**src/rtl/key_debounce_pkg.sv**
```systemverilog
// Shared definitions for the key input-conditioning blocks.
// Exports the debounce state encoding and the default qualification length.
package key_debounce_pkg;

  // 20 ms at 50 MHz.
  localparam int DEBOUNCE_CYCLES_DEFAULT = 1000000;

  typedef enum logic [1:0] {
    IDLE_LOW  = 2'b00,
    WAIT_HIGH = 2'b01,
    WAIT_LOW  = 2'b10,
    IDLE_HIGH = 2'b11
  } db_state_e;

endpackage

```
**src/rtl/sync_2ff.sv**
```systemverilog
// Two-flop synchronizer that brings one asynchronous bit into the clk domain.
// The synchronous reset clears both flops to 0.
module sync_2ff (
  input  logic clk,
  input  logic rst,
  input  logic d,
  output logic q
);

  logic s1;
  logic s2;

  always_ff @(posedge clk) begin
    if (rst) begin
      s1 <= 1'b0;
      s2 <= 1'b0;
    end else begin
      s1 <= d;
      s2 <= s1;
    end
  end

  assign q = s2;

endmodule

```
**src/rtl/key_debounce.sv**
```systemverilog
// Debounces a raw key level into key_clean and produces rise/fall pulses and a press count.
// A new level is accepted after DEBOUNCE_CYCLES+1 consecutive matching synchronized samples.
module key_debounce
  import key_debounce_pkg::*;
#(
  parameter int DEBOUNCE_CYCLES = DEBOUNCE_CYCLES_DEFAULT,
  parameter int CNT_W           = 20,
  parameter int PRESS_W         = 8
) (
  input  logic               clk,
  input  logic               rst,
  input  logic               key_in,
  output logic               key_clean,
  output logic               key_rise,
  output logic               key_fall,
  output logic [PRESS_W-1:0] press_cnt,
  output logic               busy
);

  localparam longint CNT_LIMIT = longint'(1) << CNT_W;
  localparam logic [CNT_W-1:0] CNT_LAST = CNT_W'(DEBOUNCE_CYCLES - 1);

  if (longint'(DEBOUNCE_CYCLES) < 2 || longint'(DEBOUNCE_CYCLES) >= CNT_LIMIT) begin : g_bad_cycles
    $error("key_debounce: DEBOUNCE_CYCLES must lie in 2 .. 2**CNT_W-1");
  end

  logic key_sync;

  sync_2ff u_sync (
    .clk (clk),
    .rst (rst),
    .d   (key_in),
    .q   (key_sync)
  );

  // state_q is the observable FSM state for checkers.
  db_state_e          state_q, state_d;
  logic [CNT_W-1:0]   cnt_q, cnt_d;
  logic               clean_q, clean_d;
  logic               rise_q, rise_d;
  logic               fall_q, fall_d;
  logic [PRESS_W-1:0] press_q, press_d;
  logic               busy_q, busy_d;

  always_ff @(posedge clk) begin
    if (rst) begin
      state_q <= IDLE_LOW;
      cnt_q   <= '0;
      clean_q <= 1'b0;
      rise_q  <= 1'b0;
      fall_q  <= 1'b0;
      press_q <= '0;
      busy_q  <= 1'b0;
    end else begin
      state_q <= state_d;
      cnt_q   <= cnt_d;
      clean_q <= clean_d;
      rise_q  <= rise_d;
      fall_q  <= fall_d;
      press_q <= press_d;
      busy_q  <= busy_d;
    end
  end

  always_comb begin
    state_d = state_q;
    cnt_d   = cnt_q;
    clean_d = clean_q;
    rise_d  = 1'b0;
    fall_d  = 1'b0;
    press_d = press_q;
    case (state_q)
      IDLE_LOW: begin
        if (key_sync) begin
          state_d = WAIT_HIGH;
          cnt_d   = '0;
        end
      end
      WAIT_HIGH: begin
        if (!key_sync) begin
          state_d = IDLE_LOW;
          cnt_d   = '0;
        end else if (cnt_q == CNT_LAST) begin
          state_d = IDLE_HIGH;
          clean_d = 1'b1;
          rise_d  = 1'b1;
          press_d = press_q + PRESS_W'(1);
        end else begin
          cnt_d = cnt_q + CNT_W'(1);
        end
      end
      IDLE_HIGH: begin
        if (!key_sync) begin
          state_d = WAIT_LOW;
          cnt_d   = '0;
        end
      end
      WAIT_LOW: begin
        if (key_sync) begin
          state_d = IDLE_HIGH;
          cnt_d   = '0;
        end else if (cnt_q == CNT_LAST) begin
          state_d = IDLE_LOW;
          clean_d = 1'b0;
          fall_d  = 1'b1;
        end else begin
          cnt_d = cnt_q + CNT_W'(1);
        end
      end
      default: begin
        state_d = IDLE_LOW;
        cnt_d   = '0;
      end
    endcase
    busy_d = (state_d == WAIT_HIGH) || (state_d == WAIT_LOW);
  end

  assign key_clean = clean_q;
  assign key_rise  = rise_q;
  assign key_fall  = fall_q;
  assign press_cnt = press_q;
  assign busy      = busy_q;

endmodule

```
**config.mk**
```make
export PLATFORM = ihp-sg13g2
export DESIGN_NAME = key_debounce
export DESIGN_NICKNAME = d
export VERILOG_FILES = /design/src/rtl/key_debounce_pkg.sv /design/src/rtl/sync_2ff.sv /design/src/rtl/key_debounce.sv
export SDC_FILE = /design/constraint.sdc
export NUM_CORES = 1
export LEC_CHECK = 0
export ABC_AREA = 0
export BUFFER_PORTS_ARGS = -buffer_cell sg13g2_buf_2
export CAP_MARGIN = 10
export CORE_UTILIZATION = 50
export DETAILED_ROUTE_END_ITERATION = 7
export PLACE_DENSITY = 0.72
export SLEW_MARGIN = 20
export SYNTH_ARGS = -nofsm -noshare
export SYNTH_HDL_FRONTEND = slang
export SYNTH_HIERARCHICAL = 1
export SYNTH_SLANG_ARGS = --single-unit
```
**constraint.sdc**
```tcl
create_clock -name clk -period 1.4 [get_ports clk]
set_input_delay 0.07 -clock clk [delete_from_list [all_inputs] [get_ports clk]]
set_output_delay 0.07 -clock clk [all_outputs]
set_load 0.02 [all_outputs]
```
Word-level counts from Yosys, hierarchy flattened:

Index checks and enable logic that the tools add are counted.

* add/sub/neg operators: 2
* equality and inequality tests: 12
* mux-type cells: 19
* bitwise operators: 3
* reductions and logical operators: 8

Operators by type and width (count)
* $mux W20: 5
* $pmux W20 S4: 1
* $add A20 B1 Y20 const B: 1
* $eq A20 B20 Y1 const B: 1
* $mux W2: 6
* $add A8 B1 Y8 const B: 1
* $ne A2 B2 Y1 const B: 4
* $pmux W2 S4: 1
* $eq A2 B2 Y1 const B: 3
* $reduce_or A3 Y1: 2
* $mux W1: 5
* $reduce_and A5 Y1: 1
* $eq A2 B1 Y1 const B: 2
* $ne A2 B1 Y1 const B: 2
* $not A1 Y1: 3
* $reduce_and A3 Y1: 1
* $logic_not A2 Y1: 1
* $pmux W1 S2: 1
* $reduce_and A2 Y1: 1
* $reduce_bool A2 Y1: 1
* $logic_or A1 B1 Y1: 1

* register bits after elaboration: 36
* input port bits: 3
* output and inout port bits: 12
* logic and storage cells: 53

Longest topological paths before layout:

Gate-level depths: netlist of the first run.

* depth in word-level cells: 6
* depth in mapped cells: 7
* gate-level depth less buffers: 5

By module:

Netlist of the first run, hierarchy kept.

Modules (own cells, without submodules)
* key_debounce: times used 1, cells each 200, area each 3265.9 um^2
* sync_2ff: times used 1, cells each 5, area each 123.4 um^2

Worst setup path after synthesis of the first run:

Ideal clock, no wire load.

* kind: register to register
* start point: register cnt_q[0]
* end point: register cnt_q[17]
* setup time: 0.124 ns
* data arrival time: 1.275 ns
* data required time: 1.276 ns
* setup slack: 0.001 ns
* cell stages (with the launch flop): 6
* period minus slack after synthesis: 1.399 ns
* cells stage by stage: dfrbpq_1 > nand4_1 > nor4_2 > nand3_1 > or3_1 > a21oi_1

* cells in the longest elaborated chain, start to end: 4

RTL lines
* start: declaration: RTL line key_debounce.sv:38 `logic [CNT_W-1:0] cnt_q, cnt_d;`
* start signal: assignment: RTL line key_debounce.sv:56 `cnt_q <= cnt_d;`
* $add A20 B1 Y20 / $eq A20 B20 Y1 (equally long branches)
* $mux W20 (*): RTL line key_debounce.sv:83, key_debounce.sv:102
* $mux W20 (on tied branches): RTL line key_debounce.sv:99, key_debounce.sv:80
* $pmux W20 S4 (*): RTL line key_debounce.sv:72 `case (state_q)`

Every way passes the cells marked *; elsewhere a longest branch is shown, timed or not.
A chain may end at the register's enable or synchronous reset.

Worst setup path after layout of the first run:

* start point: register cnt_q[0]
* end point: register cnt_q[13]

The elaborated chain is that of the path after synthesis.

==> results by group, run 1 <==
Logic synthesis
  • Syn Inst Count: 205
  • Count of cell types in the netlist: 25
  • Sequential area share after synthesis: 52.0%
  • Most numerous cell in the Yosys netlist: dfrbpq_1
  • Post-synthesis compound-gate area fraction: 13.0%
  • Post-Syn Area: 0.00339 mm²
  • Post-synthesis simple-gate area fraction: 25.2%
  • Mean Syn Cell Area: 16.5 µm²
  • Post-synth top cells: dfrbpq_1, a21oi_1, nor2_1, o21ai_1
  • Yosys reg bits: 36
  • Post-synth top area share: 52.0%
  • Xor and xnor area share after synthesis: 5.14%
  • Synth area leaders: dfrbpq_1, a21oi_1, o21ai_1
  • Mux contribution to synthesized area: 1.07%
  • Synthesis Warnings: 4
  • Largest family of logic cells by synthesized area: simple AND/OR/NAND/NOR gates
  • Primary FF master, synth: dfrbpq_1
  • Synth area leader: dfrbpq_1

Placed design
  • Port buffer count: 14
  • Gpl congestion: 0.461
  • Placed Cells: 264
  • Hpwl dp: 3.96 mm
  • Post-DP Area: 0.00384 mm²

Global routing
  • Total grt overflow: 0
  • Metal4 GRT Util: 0%
  • Maximum number of pins on one net before global-route repair: 9
  • First-pass GRT wire length: 8.50 mm
  • Global routing Metal3 resource utilization: 8.49%
  • Total GRT Usage: 5.63%
  • Most Used Layer, Global Route: Metal2
  • Metal2 GRT Util: 14.9%
  • Vias in the first global route: 1,480
  • Antenna violations before repair: 0

Finish
  • Share of layout cells above drive strength 1: 10.7%
  • Diode count: 0
  • Fin nets: 282
  • Final Cell Area: 0.00406 mm²
  • Syn-to-layout area delta: 19.9%
  • Non-Filler Instances: 281

Worst setup path
  • Setup crit end kind: flop
  • WP data required: 1.50 ns
  • CP peak stage delay: 0.21 ns
  • Worst flop-to-flop path startpoint: cnt_q[0]
  • CP startpoint: cnt_q[0]
  • Crit path kind: flop to flop
  • Critical Path, Cell by Cell: nand4_1 > buf_2 > nor4_2 > buf_1 > nand4_1 > xor2_1 > nor2_1
  • Critical Path Fanout Max: 8
  • CP max-delay cell: buf_1
  • Reg2Reg Setup Slack: 0.10 ns
  • CP endpoint: cnt_q[13]
  • Startpoint Class: flop
  • Reg-to-Reg End: cnt_q[13]
  • Most frequent CP cell: nand4_1
  • Worst Path Arrival: 1.40 ns
  • FF-to-FF path depth: 7

Drt
  • Wl on Metal2: 3.03 mm
  • Wirelength per Cell: 19.3 µm
  • First DRT Iteration DRCs: 82
  • Metal3 wire len: 2.30 mm
  • Vias post-DR: 1,549
  • Via density: 5.51
  • Routed Metal4 length: 101 µm
  • Initial DRT Pass Iterations: 4
  • DRC Markers: 0
  • Total wire length: 5.43 mm
  • Routed Antenna Nets: 0

CTS
  • CTS Buffer Depth: 2
  • # clock sinks: 36
  • CTS clock-pin slew for the worst setup and hold paths: 0.04 ns
  • Worst-Skew Late Latency: 0.23 ns
  • Root Driver: buf_4
  • TritonCTS Buffers: 9
  • CTS H-tree depth: 3
  • CTS tree: done

Min path
  • Hold Crit Class: flop to flop

Floorplanning
  • Core area: 0.00648 mm²
  • Initial Util: 52.3%
  • Core Rows: 21
  • Die area: 0.0138 mm²
  • Die Wd: 117 µm
  • Num tapcells: 0
  • Ports: 15
  • Chip height: 117 µm

STA
  • Max-fanout violation count: 0
  • Final setup viols: 0
  • RSZ-0062 raised after global routing: no
  • Final Skew: 0.00513 ns
  • Slew headroom: 89.8%
  • Setup_tns: 0 ns
  • Max Slew Vio Count: 0
  • Final Hold Vio Count: 0
  • Final min period: 1.30 ns
  • Worst slew pin tran: 0.256 ns
  • Max Freq: 772 MHz
  • Final Cycle Share: 92.5%

Run
  • Max_cap viols: 0

Status
  • Status: complete, no violations

Power
  • Pwr dens: 473 mW/mm²
  • Leak: 162 nW
  • Worst VDD drop: 2.50 mV
[flip-flops by register name (all words and copies together) (netlist names)]
| register | flops |
|---|---|
| u_sync/s1 | 1 |
| u_sync/q | 1 |
| key_fall | 1 |
| press_cnt | 8 |
| state_q | 2 |
| busy | 1 |
| cnt_q | 20 |
| key_clean | 1 |
| key_rise | 1 |
[metrics by stage]
step / util (%) / hold WS [ns] / power [mW] / setup WS (ns)
2_1_floorplan: - / 0.123 / 1.44 / 0.00126
3_3_place_gp: 59.3 / 0.224 / 1.45 / 0.0874
3_5_place_dp: 59.3 / 0.228 / 1.45 / 0.0398
4_1_cts: 62.2 / 0.270 / 1.94 / 0.0243
5_1_grt: 62.7 / 0.277 / 1.98 / 0.00425
6_report: 62.7 / 0.268 / 1.92 / 0.105
[metal layers]
metal   vias up  share of wire [%]
Metal1      854                  -
Metal2      670                 56
Metal3       25                 42
Metal4        0                1.9
Metal5        -                  0
[worst max-delay path: cells and delay by family, from the launching register on]
| kind | cells | cell delay, ns |
|---|---|---|
| xor gates and xnor gates | 1 | 0.13 |
| buffers and inverters | 2 | 0.32 |
| and+or+nand+nor | 4 | 0.53 |
| DFF | 1 | 0.20 |
[how the worst min path moves through the flow]
stage                          from        end  slack, ns  cells after the start
after floorplan                 rst   u_sync/q       0.12                      1
after global placement       key_in  u_sync/s1       0.22                      2
after detailed placement     key_in  u_sync/s1       0.23                      2
after CTS                 u_sync/s1   u_sync/q       0.27                      1
after global routing      u_sync/s1   u_sync/q       0.28                      1
final                     u_sync/s1   u_sync/q       0.27                      1
[cell families (layout without fill, tap and decap cells)]
| family | Yosys count | after routing |
|---|---|---|
| xor+xnor | 12 | 12 |
| buf+inv | 16 | 58 |
| simple gates | 90 | 90 |
| compound gates | 47 | 47 |
| flops | 36 | 36 |
| other cells | 2 | 36 |
| mux | 2 | 2 |
[power breakdown]
group	total (mW)	switching (mW)	internal (mW)
combinational	0.0442	0.0303	0.0139
clock	0.483	0.240	0.244
sequential	1.40	0.00233	1.39
[placed cells by master (no fill, tap or decap)]
cell,n
dfrbpq_1,36
tiehi,36
a21oi_1,22
o21ai_1,21
nor2_1,20
buf_1,19
buf_2,18
inv_1,10
nand3_1,10
xor2_1,10
nand4_1,9
nand2_1,9
or3_1,9
buf_4,9
nand2b_1,7
nor3_1,5
nor2b_1,4
a21o_1,4
or2_1,3
and3_1,3
and2_1,3
nor4_1,2
nor4_2,2
and4_1,2
mux2_1,2
xnor2_1,2
dlygate4sd3_1,2
nor2_2,1
nand3b_1,1
[what timing repair did]
action	CTS	global route
hold buffers	2	0
gates resized for setup	0	5
setup endpoints to repair	0	26
setup buffers	0	2
hold endpoints to repair	2	0
[final cells by class]
cell class	instances	area [µm²]
fill	359	2410
clock buffer	9	131
clock inverter	4	21.8
inverter	6	32.7
sequential	36	1760
tie	36	261
multi-input combinational	151	1520
timing repair buffer	39	334
No activity file was read; power rests on OpenSTA's default activity.
==> run 2: changes to the inputs <==
Settings changed: CORE_MARGIN from default to 20.
==> run 2 against run 1 <==
Against the previous run:
- clock-buffer cell count did not move
- clock skew barely moved
- core utilization fell by 0.92 points
- worst hold slack got worse by 0.24 ns
- sequential cell count did not move
- cell count fell by 0.71%
- total power fell by 0.40%
- critical endpoint is now cnt_q[12]
- global-route usage fell by 0.61 points
- sequential power barely moved
- clock power fell by 0.8%
- fmax fell by 0.42%
- non-clock buffer count fell by 2
==> results by group, run 2 (synthesized netlist as in run 1, its figures left out) <==
Status
  • Status: complete, no violations

CTS
  • Worst-Skew Late Latency: 0.22 ns
  • CTS H-tree depth: 3
  • CTS clock-pin slew for the worst setup and hold paths: 0.04 ns
  • TritonCTS Buffers: 9
  • CTS tree: done
  • CTS Buffer Depth: 2
  • Root Driver: buf_4
  • # clock sinks: 36

Finish
  • Share of layout cells above drive strength 1: 9.32%
  • Most frequent cells in the layout: dfrbpq_1, tiehi, a21oi_1
  • Syn-to-layout area delta: 18.8%
  • Final Util: 61.8%
  • Max reg flops: 20
  • Diode count: 0
  • Fin nets: 280
  • Top reg by flops: cnt_q

STA
  • Post-route setup slack: 0.0991 ns
  • Hold WS: 0.0246 ns
  • Final Cycle Share: 92.9%
  • Max Freq: 769 MHz
  • Final min period: 1.30 ns
  • Max-fanout violation count: 0
  • Final Skew: 0.00512 ns
  • Final Hold Vio Count: 0
  • Final setup viols: 0
  • Worst slew pin tran: 0.306 ns
  • Slew headroom: 87.8%
  • Max Slew Vio Count: 0

Drt
  • Vias post-DR: 1,499
  • First DRT Iteration DRCs: 42
  • Total wire length: 4.88 mm
  • Wirelength per Cell: 17.5 µm
  • Initial DRT Pass Iterations: 4
  • DRC Markers: 0
  • Via density: 5.37
  • Routed Antenna Nets: 0

Run
  • Max_cap viols: 0

Global routing
  • Antenna violations before repair: 0
  • Maximum number of pins on one net before global-route repair: 9
  • Total grt overflow: 0
  • First-pass GRT wire length: 8.11 mm
  • Total GRT Usage: 5.02%
  • Vias in the first global route: 1,502

Floorplanning
  • Die area: 0.0150 mm²
  • Core Rows: 21
  • Core area: 0.00652 mm²
  • Die Wd: 122 µm
  • Chip height: 122 µm
  • Ports: 15
  • Initial Util: 52.0%
  • Num tapcells: 0

Worst setup path
  • Critical Path Fanout Max: 8
  • Reg-to-Reg End: cnt_q[12]
  • Startpoint Class: flop
  • Worst Path Arrival: 1.41 ns
  • FF-to-FF path depth: 7
  • WP data required: 1.50 ns
  • Reg2Reg Setup Slack: 0.1 ns
  • Crit path kind: flop to flop
  • Setup crit end kind: flop
  • Worst flop-to-flop path startpoint: cnt_q[3]

Min path
  • WHS Path Cells: 2
  • Hold Crit Class: primary input to flop
  • WHS Endpoint: cnt_q[6]
  • Worst Hold Launch: rst

Power
  • Leak: 170 nW
  • Worst VDD drop: 5.05 mV
  • Pwr dens: 475 mW/mm²

Placed design
  • Setup WS pre-CTS: 0.0496 ns
  • Port buffer count: 14
  • Gpl congestion: 0.490
  • Hpwl dp: 3.63 mm
run 2: repair_timing:
| item | CTS | global route |
|---|---|---|
| setup endpoints to repair | 0 | 24 |
| gates resized for setup | 0 | 1 |
| hold buffers | 1 | 0 |
| endpoints found under the hold margin | 1 | 0 |
| setup buffers | 0 | 1 |
run 2: layout make-up:
| type | count | area [µm²] |
|---|---|---|
| multi-input cells | 151 | 1510 |
| repair buffers | 37 | 312 |
| fillers | 352 | 2490 |
| tie cells | 36 | 261 |
| flip-flops and latches | 36 | 1760 |
| clock inverters | 4 | 21.8 |
| inverters | 6 | 32.7 |
| clock buffers | 9 | 131 |
run 2: worst max-delay path by stage:
stage,to,start,slack [ns],cells after the start
after floorplan,cnt_q[17],cnt_q[0],0.001,5
after global placement,cnt_q[15],cnt_q[2],0.08,6
after detailed placement,cnt_q[12],cnt_q[2],0.05,6
after CTS,cnt_q[12],cnt_q[2],0.02,6
after global routing,cnt_q[12],cnt_q[2],-0.02,7
final,cnt_q[12],cnt_q[3],0.1,7
run 2: worst max-delay path, stage by stage, from the launching register on:
cell	delay (ns)
dfrbpq_1	0.21
nand4_1	0.14
buf_4	0.11
nor4_2	0.19
buf_1	0.20
nand4_1	0.16
xor2_1	0.12
nor2_1	0.05
run 2: report_power, final:
group / total [mW] / switching [mW] / internal [mW]
Clock: 0.479 / 0.235 / 0.244
Sequential: 1.40 / 0.00202 / 1.39
Combinational: 0.0414 / 0.0289 / 0.0124
Total: 1.91 / 0.266 / 1.65
run 2: through the flow:
| step | setup TNS, ns | instance area [µm²] | power, mW | std cells |
|---|---|---|---|---|
| after floorplan | 0 | 3640 | 1.44 | 239 |
| after global placement | 0 | 3840 | 1.45 | 264 |
| after detailed placement | 0 | 3840 | 1.45 | 264 |
| after CTS | 0 | 4010 | 1.93 | 278 |
| after global routing | -0.0211 | 4030 | 1.99 | 279 |
| final | 0 | 4030 | 1.91 | 279 |
run 2: per-layer routing:
metal,vias to the layer above,wire length (µm),GRT usage [%]
Metal3,12,2250,8.38
Metal1,856,-,-
Metal5,-,0,0
Metal2,631,2560,12.1
Metal4,0,72,0
